File: src/rtl/cpu_ctrl_pkg.sv
// rtl/cpu_ctrl_pkg.sv - shared opcodes, state encoding and ALU op codes for the control sequencer
package cpu_ctrl_pkg;

  localparam int OPW = 5;

  localparam logic [OPW-1:0] OP_LD   = 5'b00000;
  localparam logic [OPW-1:0] OP_LDI  = 5'b00001;
  localparam logic [OPW-1:0] OP_ST   = 5'b00010;
  localparam logic [OPW-1:0] OP_ADDI = 5'b00011;
  localparam logic [OPW-1:0] OP_ANDI = 5'b00100;
  localparam logic [OPW-1:0] OP_ORI  = 5'b00101;
  localparam logic [OPW-1:0] OP_NOP  = 5'b11010;
  localparam logic [OPW-1:0] OP_HALT = 5'b11011;

  localparam logic [1:0] ALU_ADD  = 2'd0;
  localparam logic [1:0] ALU_AND  = 2'd1;
  localparam logic [1:0] ALU_OR   = 2'd2;
  localparam logic [1:0] ALU_NONE = 2'd3;

  typedef enum logic [3:0] {
    ST_RST    = 4'd0,
    ST_F0     = 4'd1,
    ST_F1     = 4'd2,
    ST_F2     = 4'd3,
    ST_E3     = 4'd4,
    ST_E4     = 4'd5,
    ST_E5     = 4'd6,
    ST_E6     = 4'd7,
    ST_E7     = 4'd8,
    ST_HALTED = 4'd9
  } state_e;

endpackage

File: src/rtl/cs_decode.sv
// rtl/cs_decode.sv - maps an opcode to instruction class flags and an ALU op
module cs_decode
  import cpu_ctrl_pkg::*;
(
  input  logic [OPW-1:0] op_i,
  output logic           is_mem_o,
  output logic           is_ld_o,
  output logic           is_st_o,
  output logic           is_ldi_o,
  output logic           is_alu_o,
  output logic           is_halt_o,
  output logic           is_illegal_o,
  output logic [1:0]     alu_op_o
);

  always_comb begin
    is_mem_o     = 1'b0;
    is_ld_o      = 1'b0;
    is_st_o      = 1'b0;
    is_ldi_o     = 1'b0;
    is_alu_o     = 1'b0;
    is_halt_o    = 1'b0;
    is_illegal_o = 1'b0;
    alu_op_o     = ALU_NONE;
    case (op_i)
      OP_LD:   begin is_mem_o = 1'b1; is_ld_o  = 1'b1; alu_op_o = ALU_ADD; end
      OP_LDI:  begin is_mem_o = 1'b1; is_ldi_o = 1'b1; alu_op_o = ALU_ADD; end
      OP_ST:   begin is_mem_o = 1'b1; is_st_o  = 1'b1; alu_op_o = ALU_ADD; end
      OP_ADDI: begin is_alu_o = 1'b1; alu_op_o = ALU_ADD; end
      OP_ANDI: begin is_alu_o = 1'b1; alu_op_o = ALU_AND; end
      OP_ORI:  begin is_alu_o = 1'b1; alu_op_o = ALU_OR;  end
      OP_NOP:  ;
      OP_HALT: is_halt_o = 1'b1;
      default: is_illegal_o = 1'b1;
    endcase
  end

endmodule

File: src/rtl/control_sequencer.sv
// rtl/control_sequencer.sv - Moore control unit sequencing fetch and execute strobes for the datapath
module control_sequencer #(
  parameter int OPW = cpu_ctrl_pkg::OPW
) (
  input  logic        clock,
  input  logic        clear,
  input  logic [31:0] ir,
  input  logic        stop,
  input  logic        go,
  output logic        PCout,
  output logic        Zlowout,
  output logic        MDRout,
  output logic        Csignout,
  output logic        BAout,
  output logic        Rout,
  output logic        PCin,
  output logic        MARin,
  output logic        MDRin,
  output logic        IRin,
  output logic        Yin,
  output logic        Zlowin,
  output logic        Rin,
  output logic        Gra,
  output logic        Grb,
  output logic        IncPC,
  output logic        ADD,
  output logic        AND,
  output logic        OR,
  output logic        Read,
  output logic        Write,
  output logic        MD_read,
  output logic        MAR_clear,
  output logic        run,
  output logic        illegal
);

  import cpu_ctrl_pkg::*;

  state_e     state_q, state_d;
  state_e     boundary;
  logic       is_mem, is_ld, is_st, is_ldi, is_alu, is_halt, is_illegal;
  logic [1:0] alu_op;
  logic       ir_unused;

  assign ir_unused = ^ir[31-OPW:0];

  cs_decode u_decode (
    .op_i         (ir[31 -: OPW]),
    .is_mem_o     (is_mem),
    .is_ld_o      (is_ld),
    .is_st_o      (is_st),
    .is_ldi_o     (is_ldi),
    .is_alu_o     (is_alu),
    .is_halt_o    (is_halt),
    .is_illegal_o (is_illegal),
    .alu_op_o     (alu_op)
  );

  // Every entry into F0 is an instruction boundary where a pending stop diverts to HALTED.
  assign boundary = stop ? ST_HALTED : ST_F0;

  always_ff @(posedge clock or negedge clear) begin
    if (!clear) state_q <= ST_RST;
    else        state_q <= state_d;
  end

  always_comb begin
    state_d = state_q;
    {PCout, Zlowout, MDRout, Csignout, BAout, Rout} = '0;
    {PCin, MARin, MDRin, IRin, Yin, Zlowin, Rin}    = '0;
    {Gra, Grb, IncPC, ADD, AND, OR}                 = '0;
    {Read, Write, MD_read, MAR_clear, illegal}      = '0;
    run = (state_q != ST_RST) && (state_q != ST_HALTED);

    case (state_q)
      ST_RST: begin
        MAR_clear = 1'b1;
        state_d   = boundary;
      end
      ST_F0: begin
        {PCout, MARin, IncPC, Zlowin} = '1;
        state_d = ST_F1;
      end
      ST_F1: begin
        {Zlowout, PCin, Read, MDRin, MD_read} = '1;
        state_d = ST_F2;
      end
      ST_F2: begin
        {MDRout, IRin} = '1;
        state_d = ST_E3;
      end
      ST_E3: begin
        if (is_mem)      {Grb, BAout, Yin} = '1;
        else if (is_alu) {Grb, Rout, Yin}  = '1;
        illegal = is_illegal;
        if (is_halt)               state_d = ST_HALTED;
        else if (is_mem || is_alu) state_d = ST_E4;
        else                       state_d = boundary;
      end
      ST_E4: begin
        {Csignout, Zlowin} = '1;
        ADD     = (is_mem || is_alu) && (alu_op == ALU_ADD);
        AND     = is_alu && (alu_op == ALU_AND);
        OR      = is_alu && (alu_op == ALU_OR);
        state_d = ST_E5;
      end
      ST_E5: begin
        if (is_ld || is_st) begin
          {Zlowout, MARin} = '1;
          state_d = ST_E6;
        end else begin
          {Zlowout, Gra, Rin} = {3{is_ldi || is_alu}};
          state_d = boundary;
        end
      end
      ST_E6: begin
        if (is_ld)      {Read, MD_read, MDRin} = '1;
        else if (is_st) {Gra, Rout, MDRin}     = '1;
        state_d = ST_E7;
      end
      ST_E7: begin
        if (is_ld)      {MDRout, Gra, Rin} = '1;
        else if (is_st) Write = 1'b1;
        state_d = boundary;
      end
      ST_HALTED: begin
        if (go && !stop) state_d = ST_F0;
      end
      default: state_d = ST_RST;
    endcase
  end

endmodule

File: config.mk
export PLATFORM = ihp-sg13g2
export DESIGN_NAME = control_sequencer
export DESIGN_NICKNAME = d
export VERILOG_FILES = /design/src/rtl/cpu_ctrl_pkg.sv /design/src/rtl/cs_decode.sv /design/src/rtl/control_sequencer.sv
export SDC_FILE = /design/constraint.sdc
export NUM_CORES = 1
export LEC_CHECK = 0
export BUFFER_PORTS_ARGS = -buffer_cell sg13g2_buf_4
export CAP_MARGIN = 20
export CORE_AREA = 20 20 83 86
export CTS_BUF_LIST = sg13g2_buf_8 sg13g2_buf_16
export CTS_CLUSTER_SIZE = 8
export DETAILED_ROUTE_END_ITERATION = 16
export DIE_AREA = 0 0 103 106
export GPL_TIMING_DRIVEN = 0
export PLACE_DENSITY = 0.71
export SYNTH_ARGS = -nofsm -noshare
export SYNTH_HDL_FRONTEND = slang
export SYNTH_SLANG_ARGS = --single-unit
File: constraint.sdc
create_clock -name clock -period 2.4 [get_ports clock]
set_input_delay 0.72 -clock clock [delete_from_list [all_inputs] [get_ports clock]]
set_output_delay 0.72 -clock clock [all_outputs]
set_load 0.01 [all_outputs]
==> results.py, run 1 <==
metrics = {
    "outcome": {
        "outcome": "finished, final reports clean",
    },
    "place": {
        "place.gp.congestion": 0.535,
        "hpwl_um": 2770,
        "preCtsSetupSlack_ns": -0.0131,
        "port_buffers": 32,
    },
    "routing": {
        "ant_nets": 0,
        "drt_first_iter_violations": 55,
        "drt_pass1_iterations": 4,
        "vias": 810,
        "wl_per_cell_um": 22.6,
        "drt_wl_total_um": 3210,
        "detail_route.drc_violations": 0,
        "viasPerCell": 5.70,
    },
    "pwr": {
        "power.density_mw_per_mm2": 436,
        "ir_drop_mv": 4.36,
        "leakage_nw": 140,
    },
    "floorplanning": {
        "die_span_in_x_um": 103,
        "core_mm2": 0.00377,
        "io_pins": 61,
        "rows": 16,
        "start_util_pct": 30.4,
        "die_y_um": 106,
        "tap-cell-count": 0,
        "floorplan.die_area_mm2": 0.0109,
    },
    "sta": {
        "fanout_violations": 0,
        "setup_violations": 0,
        "relative_slew_margins_pct": 91.8,
        "maxSlewViolCount": 0,
        "rsz0062_at_grt": "false",
        "hold_viol": 0,
        "setup_slack_ns": 0.0584,
        "layout_worst_path_cycle_share_pct": 97.6,
        "clock.fmax_ghz": 0.427,
        "final.hold.worst_slack_ns": 0.414,
        "period_needed_ns": 2.34,
        "timing_worst_slew_pin_value_ns": 0.205,
        "finalClockSkew_ns": 0.00119,
    },
    "layout": {
        "final_layout_size_suffix_gt1_share_pct": 35.9,
        "registers.top_by_ff_count": "state_q",
        "n_antenna_cell": 0,
        "reg_top3": "state_q: 4 flops",
        "nets": 180,
        "final_core_utilization_pct": 46.0,
        "largest_reg_flops": 4,
        "num-fill-cells": 245,
        "flow.area_growth_from_synthesis_pct": 51.3,
    },
    "yosys": {
        "synth_top_cells_by_area": "sg13g2_dfrbpq_1, sg13g2_nor2_1, sg13g2_buf_8",
        "synthDominantAreaCellType": "sg13g2_dfrbpq_1",
        "post-synth-top-count-cell": "sg13g2_nor2_1",
        "yosysWarnings": 1,
        "syn-mean-instance-area_um2": 11.5,
        "postSynthCellCount": 100,
        "synth-seq-cells": 4,
        "synth-seq-area-share_pct": 17.1,
        "synth_ff_type": "sg13g2_dfrbpq_1",
        "list_of_most_frequent_post_synthesis_cells": "sg13g2_nor2_1, sg13g2_nand2_1, sg13g2_a21oi_1, sg13g2_o21ai_1",
        "synthesis.area_mm2": 0.00115,
        "mappedNetlistNets": 136,
        "fraction_of_synthesized_cell_area_taken_by_the_top_area_cell_type_pct": 17.1,
        "synth_cell_type_count": 30,
    },
    "critical_path": {
        "timing_worst_setup_path_type": "input pin to output pin",
        "worst_r2r_endpoint": "state_q[3]",
        "cp_slowest_cell": "sg13g2_or2_2",
        "crit_start": "ir[29]",
        "critical_path_capture_point": "Read",
        "worstPathArrival_ns": 1.62,
        "cp_slowest_stage_delay_ns": 0.16,
        "r2r-start": "state_q[1]",
        "worst_path_cell_trace": "buf_4, buf_2, or2_2, nor2_2, nand4_1, o21ai_1, buf_1, buf_4",
        "worst-r2r-cell-count": 6,
        "rrSetupSlack_ns": 1.47,
        "critPathMaxFanout": 8,
        "critical-path-top-cell-by-count": "sg13g2_buf_4",
        "required_ns": 1.68,
        "worstSetupEndpointType": "output pin",
        "cp-start-kind": "input pin",
    },
    "global_routing": {
        "grt_max_degree": 9,
        "grt_antenna_before_repair": 0,
        "vias_in_the_first_global_route": 819,
        "grt_first_pass_wirelength_um": 5180,
        "grt.overflow.total": 0,
        "track_usage_pct": 4.22,
    },
    "clock_tree": {
        "cts_tree": "done",
        "clock_latency_ns": 0.12,
        "numCtsBuffers": 3,
        "clk_root_buffer_cell": "sg13g2_buf_8",
        "clk_pin_slew_worst_paths_ns": 0.02,
        "cts.htree.levels": 1,
        "cts_num_sinks": 4,
        "ctsLongestPathBuffers": 2,
    },
    "job": {
        "max-cap-violations": 0,
    },
    "hold_path": {
        "worstHoldPathType": "flip-flop to flip-flop",
    },
}
[worst max-delay path, delay by kind of cell]
family	cells	cell delay, ns
simple gates	3	0.40
buf+inv	4	0.36
compound gates	1	0.15
[cell families after synthesis]
family,after synthesis,share of synthesized area [%]
AO/OA/AOI/OAI,18,15.8
buffers and inverters,12,11.6
flip-flops,4,17.1
AND/OR/NAND/NOR,65,54.3
XOR/XNOR,1,1.27
[cell usage in the layout (no fill, tap or decap), types with 5 or more instances in the layout]
master and count:
sg13g2_buf_4 32, sg13g2_nand4_1 5, sg13g2_nor2b_1 5, sg13g2_nand2_1 9, sg13g2_nand2b_1 5, sg13g2_o21ai_1 6
sg13g2_a21oi_1 7, sg13g2_buf_8 6, sg13g2_buf_1 11, sg13g2_nor2_1 11
[power by group]
| part | switching (W) | internal (W) |
|---|---|---|
| combinational | 0.000230 | 0.000252 |
| clock | 0.0000251 | 0.0000914 |
| sequential | 0.0000212 | 0.000137 |
| total | 0.000276 | 0.000480 |
[worst min-delay path by stage]
stage	startpoint	to	slack, ns	depth (start not counted)
final	state_q[2]	state_q[2]	0.41	3
after global routing	state_q[2]	state_q[2]	0.45	3
after CTS	state_q[2]	state_q[2]	0.41	3
after detailed placement	state_q[2]	state_q[2]	0.40	3
after global placement	state_q[2]	state_q[2]	0.41	3
after floorplan	state_q[2]	state_q[2]	0.38	3
[per-layer routing]
| layer | global-route usage [%] | wire (µm) | vias to the layer above |
|---|---|---|---|
| Metal1 | - | - | 429 |
| Metal2 | 11.0 | 1710 | 369 |
| Metal3 | 6.55 | 1460 | 12 |
| Metal4 | 0 | 32 | 0 |
| Metal5 | 0 | 0 | - |
[what timing repair did]
item | CTS | global route
setup buffers | 0 | 1
setup endpoints to repair | 1 | 2
hold buffers | 0 | 0
resized for setup | 0 | 1
endpoints found under the hold margin | 0 | 0
pin swaps | 2 | 1
[layout make-up]
cell class / instances / area, µm² / share of cell area (%)
Clock buffer: 3 / 70.8 / 4.08
Sequential cell: 4 / 196 / 11.3
Multi-Input combinational cell: 84 / 818 / 47.2
Timing Repair Buffer: 39 / 517 / 29.8
Buffer: 9 / 116 / 6.69
Inverter: 3 / 16.3 / 0.941
[metrics by stage]
step / std cells / instance area [µm²] / TNS [ns] / power [W]
2_1_floorplan: 100 / 1150 / 0 / 0.000443
3_3_place_gp: 132 / 1610 / 0 / 0.000625
3_5_place_dp: 138 / 1650 / -0.0131 / 0.000644
4_1_cts: 141 / 1730 / 0 / 0.000763
5_1_grt: 142 / 1730 / 0 / 0.000813
6_report: 142 / 1730 / 0 / 0.000757
Power figures use the tool's default switching activity.
==> inputs of run 2 (changes only) <==
- clock period: 2.4 -> 2.7 ns (I/O delays scaled with it)
==> results.py, run 2 (synthesis gave the netlist of run 1 again) <==
metrics = {
    "critical_path": {
        "critPathMaxFanout": 8,
        "timing_worst_setup_path_type": "input pin to output pin",
        "cp_slowest_cell": "sg13g2_nand4_1",
        "crit_start": "ir[29]",
        "cp_slowest_stage_delay_ns": 0.18,
        "worstSetupEndpointType": "output pin",
        "critPathTopFamily": "simple AND/OR/NAND/NOR gates",
        "worstPathArrival_ns": 1.78,
        "cp-start-kind": "input pin",
        "worst_path_cell_trace": "buf_4, buf_1, or2_2, nor2_2, nand4_1, o21ai_1, buf_1, buf_4",
        "required_ns": 1.89,
        "worst-path-buf-inv": 4,
        "r2r-start": "state_q[1]",
    },
    "sta": {
        "period_needed_ns": 2.59,
        "hold_viol": 0,
        "final.hold.worst_slack_ns": 0.417,
        "rsz0062_at_grt": "false",
        "setup_violations": 0,
        "setup_slack_ns": 0.110,
        "finalClockSkew_ns": 0.00109,
        "timing.setup.tns_ns": 0,
        "fanout_violations": 0,
        "maxSlewViolCount": 0,
        "relative_slew_margins_pct": 92.0,
        "layout_worst_path_cycle_share_pct": 95.9,
        "clock.fmax_ghz": 0.386,
        "timing_worst_slew_pin_value_ns": 0.201,
    },
    "layout": {
        "final_core_utilization_pct": 45.7,
        "layout_common_cells": "sg13g2_buf_4, sg13g2_nor2_1, sg13g2_buf_1",
        "reg_top3": "state_q: 4 flops",
        "regArea_um2": 196,
        "n_antenna_cell": 0,
        "registers.top_by_ff_count": "state_q",
        "flow.area_growth_from_synthesis_pct": 50.5,
        "num-fill-cells": 243,
        "layout.cells.most_common": "sg13g2_buf_4",
        "nets": 179,
        "largest_reg_flops": 4,
        "multiInputGateArea_um2": 818,
        "final_layout_size_suffix_gt1_share_pct": 35.5,
    },
    "pwr": {
        "net_switching_share_of_the_total_power_pct": 36.5,
        "pwr-share-comb_pct": 63.6,
        "leakage_nw": 141,
        "intPower_w": 0.000427,
        "ir_drop_mv": 3.88,
        "totalPowerFinal_w": 0.000672,
        "p_clk_share_pct": 15.4,
        "power.density_mw_per_mm2": 389,
        "net-switching-power_w": 0.000245,
        "sequentialPowerShare_pct": 21.0,
    },
    "floorplanning": {
        "io_pins": 61,
        "die_span_in_x_um": 103,
        "start_util_pct": 30.4,
        "tap-cell-count": 0,
        "rows": 16,
        "die_y_um": 106,
        "floorplan.die_area_mm2": 0.0109,
        "core_mm2": 0.00377,
    },
    "place": {
        "preCtsSetupSlack_ns": 0.107,
        "port_buffers": 32,
        "hpwl_um": 2770,
        "place.gp.congestion": 0.535,
    },
    "routing": {
        "drt_first_iter_violations": 55,
        "vias": 800,
        "wl_per_cell_um": 22.6,
        "detail_route.drc_violations": 0,
        "ant_nets": 0,
        "viasPerCell": 5.67,
        "drt_pass1_iterations": 4,
        "drt_wl_total_um": 3190,
    },
    "global_routing": {
        "track_usage_pct": 4.22,
        "grt.overflow.total": 0,
        "grt_max_degree": 9,
        "grt_first_pass_wirelength_um": 5180,
        "vias_in_the_first_global_route": 821,
        "grt_antenna_before_repair": 0,
    },
    "clock_tree": {
        "clk_pin_slew_worst_paths_ns": 0.02,
        "holdBufCountCts": 0,
        "cts_repair_resize_count": 0,
        "ctsLongestPathBuffers": 2,
        "cts.htree.levels": 1,
        "cts_num_sinks": 4,
        "cts.repair_timing.setup_buffer_count": 0,
        "clk_root_buffer_cell": "sg13g2_buf_8",
        "numCtsBuffers": 3,
        "clock_latency_ns": 0.12,
        "cts_tree": "done",
    },
    "hold_path": {
        "worstHoldPathType": "flip-flop to flip-flop",
        "hold_path.startpoint": "state_q[2]",
    },
    "outcome": {
        "outcome": "finished, final reports clean",
    },
    "job": {
        "max-cap-violations": 0,
    },
}
-- run 2: power by group through the flow --
stage / Combinational [W] / Sequential [W] / Clock [W]
floorplan: 0.000256 / 0.000138 / 0
detailed placement: 0.000431 / 0.000141 / 0
finish: 0.000427 / 0.000141 / 0.000104
global route: 0.000469 / 0.000144 / 0.000109
global placement: 0.000414 / 0.000141 / 0
CTS: 0.000432 / 0.000141 / 0.000105
-- run 2: worst min-delay path: stages (launching register included) --
cell             delay [ns]
sg13g2_dfrbpq_1        0.21
sg13g2_xor2_1          0.08
sg13g2_nand2_1         0.04
sg13g2_a21oi_1         0.05
-- run 2: final timing paths --
kind,slack [ns],depth (start not counted),endpoint
hold / removal,0.42,3,state_q[2]
setup / recovery,0.11,8,Read
max in group asynchronous,1.80,1,state_q[0]
min in group asynchronous,0.88,1,state_q[3]
hold reg to reg,0.42,3,state_q[2]
setup reg to reg,1.77,6,state_q[3]
-- run 2: cell type report --
cell class	instances	area share (%)
inverters	3	0.946
clock buffers	3	4.10
multi-input cells	84	47.4
plain buffers	9	6.73
repair buffers	38	29.4
flip-flops and latches	4	11.4
-- run 2: per-layer routing --
layer   vias to the layer above  wire [µm]  GRT usage, %
Metal1                      426          -             -
Metal2                      360       1700          11.0
Metal3                       14       1450          6.55
Metal4                        0         43             0
Metal5                        -          0             0
-- run 2: through the flow --
stage,cell area [µm²],instances
6_report,1730,141
5_1_grt,1730,141
4_1_cts,1730,141
3_5_place_dp,1650,138
3_3_place_gp,1610,132
2_1_floorplan,1150,100
==> inputs of run 3 (changes only) <==
- PLACE_DENSITY: 0.71 -> 0.73
- REMOVE_ABC_BUFFERS: unset -> 1
- clock period: 2.7 -> 2.2 ns (I/O delays scaled with it)
==> results.py, run 3 (synthesis gave the netlist of run 1 again) <==
metrics = {
    "routing": {
        "detail_route.drc_violations": 0,
        "drt_first_iter_violations": 66,
        "metal2Wirelength_um": 2040,
        "highest-signal-layer": "Metal4",
        "sum_of_metal3_wire_segment_lengths_after_detailed_routing_um": 1230,
        "drt_wl_total_um": 3410,
        "dr_wl_metal4_um": 147,
        "drt_pass1_iterations": 4,
        "wl_per_cell_um": 24.4,
        "ant_nets": 0,
        "viasPerCell": 5.97,
        "vias": 836,
    },
    "floorplanning": {
        "die_y_um": 106,
        "core_mm2": 0.00377,
        "io_pins": 61,
        "rows": 16,
        "floorplan.die_area_mm2": 0.0109,
        "die_span_in_x_um": 103,
        "tap-cell-count": 0,
        "start_util_pct": 30.4,
    },
    "pwr": {
        "pwr-share-comb_pct": 63.2,
        "net-switching-power_w": 0.000297,
        "ir_drop_mv": 2.18,
        "power.density_mw_per_mm2": 460,
        "leakage_nw": 142,
        "p_clk_share_pct": 16.1,
        "net_switching_share_of_the_total_power_pct": 38.2,
        "totalPowerFinal_w": 0.000778,
        "sequentialPowerShare_pct": 20.7,
        "intPower_w": 0.000480,
    },
    "sta": {
        "hold_viol": 0,
        "timing_worst_slew_pin_value_ns": 0.205,
        "setup_violations": 0,
        "period_needed_ns": 2.13,
        "relative_slew_margins_pct": 91.8,
        "layout_worst_path_cycle_share_pct": 96.8,
        "finalClockSkew_ns": 0.000564,
        "clock.fmax_ghz": 0.469,
        "maxSlewViolCount": 0,
        "rsz0062_at_grt": "false",
        "final.hold.worst_slack_ns": 0.357,
        "fanout_violations": 0,
    },
    "layout": {
        "reg_top3": "state_q: 4 flops",
        "flow.area_growth_from_synthesis_pct": 47.5,
        "registers.top_by_ff_count": "state_q",
        "multiInputGateArea_um2": 818,
        "nets": 178,
        "num-fill-cells": 245,
        "regArea_um2": 196,
        "finalInstanceArea_mm2": 0.00169,
        "n_antenna_cell": 0,
        "layout.cells.most_common": "sg13g2_buf_4",
        "layout_common_cells": "sg13g2_buf_4, sg13g2_buf_1, sg13g2_nor2_1",
        "largest_reg_flops": 4,
        "final_layout_size_suffix_gt1_share_pct": 34.3,
    },
    "global_routing": {
        "grt_antenna_before_repair": 0,
        "grt_max_degree": 9,
        "grt_first_pass_wirelength_um": 5410,
        "grt.overflow.total": 0,
        "vias_in_the_first_global_route": 811,
        "track_usage_pct": 4.47,
    },
    "clock_tree": {
        "holdBufCountCts": 0,
        "cts.htree.levels": 1,
        "numCtsBuffers": 3,
        "cts_num_sinks": 4,
        "cts_tree": "done",
        "clock_latency_ns": 0.12,
        "clk_pin_slew_worst_paths_ns": 0.02,
        "clk_root_buffer_cell": "sg13g2_buf_8",
        "ctsLongestPathBuffers": 2,
    },
    "outcome": {
        "outcome": "finished, final reports clean",
    },
    "critical_path": {
        "required_ns": 1.54,
        "critPathMaxFanout": 8,
        "worstPathArrival_ns": 1.47,
        "timing_worst_setup_path_type": "input pin to output pin",
        "worstSetupEndpointType": "output pin",
        "cp-start-kind": "input pin",
    },
    "job": {
        "max-cap-violations": 0,
    },
    "place": {
        "hpwl_um": 2930,
        "placedInstanceArea_mm2": 0.00158,
        "port_buffers": 33,
        "place.gp.congestion": 0.497,
    },
    "hold_path": {
        "worstHoldPathType": "flip-flop to flip-flop",
    },
}
[run 3: what timing repair did]
action	CTS	global route
endpoints found under the hold margin	0	0
pin swaps	2	3
setup buffers	2	1
resized for setup	1	2
setup endpoints to repair	3	4
[run 3: cell type report]
cell class              instances  area share, %
multi-input cells              84           48.4
repair buffers                 46           34.9
flip-flops and latches          4           11.6
clock buffers                   3           4.18
inverters                       3          0.966
[run 3: power groups by stage]
stage                     Combinational [W]  Clock, W  Sequential (W)
after global routing               0.000535  0.000133        0.000164
final                              0.000492  0.000125        0.000161
after detailed placement           0.000491         0        0.000161
after CTS                          0.000493  0.000126        0.000162
after floorplan                    0.000212         0        0.000204
after global placement             0.000384         0        0.000227
[run 3: path summary, 6_finish.rpt]
path,startpoint,end,slack [ns],cells after the start
max in group asynchronous,clear,state_q[0],1.45,1
worst max-delay path,ir[29],Read,0.07,7
worst min-delay path,state_q[3],state_q[0],0.36,2
worst max register to register,state_q[2],state_q[3],1.16,5
worst min register to register,state_q[3],state_q[0],0.36,2
min in group asynchronous,clear,state_q[3],0.73,1
[run 3: routing by layer]
| metal | track usage, % | up-vias |
|---|---|---|
| Metal1 | - | 426 |
| Metal2 | 13.5 | 380 |
| Metal3 | 5.60 | 30 |
| Metal4 | 0 | 0 |
| Metal5 | 0 | - |
[run 3: worst max-delay path, cell delays in order]
cell,delay (ns)
sg13g2_buf_4,0.06
sg13g2_buf_8,0.08
sg13g2_or2_2,0.14
sg13g2_nor2_2,0.09
sg13g2_nand4_1,0.14
sg13g2_o21ai_1,0.16
sg13g2_buf_4,0.14
[run 3: per-stage QoR]
stage	util (%)	worst slack, ns	std cells	TNS (ns)
2_1_floorplan	-	0.263	91	0
3_5_place_dp	41.9	-0.0434	134	-0.0910
4_1_cts	44.2	0.0182	139	0
5_1_grt	44.8	0.00715	140	0
6_report	44.8	0.0698	140	0
3_3_place_gp	40.0	0.0742	124	0
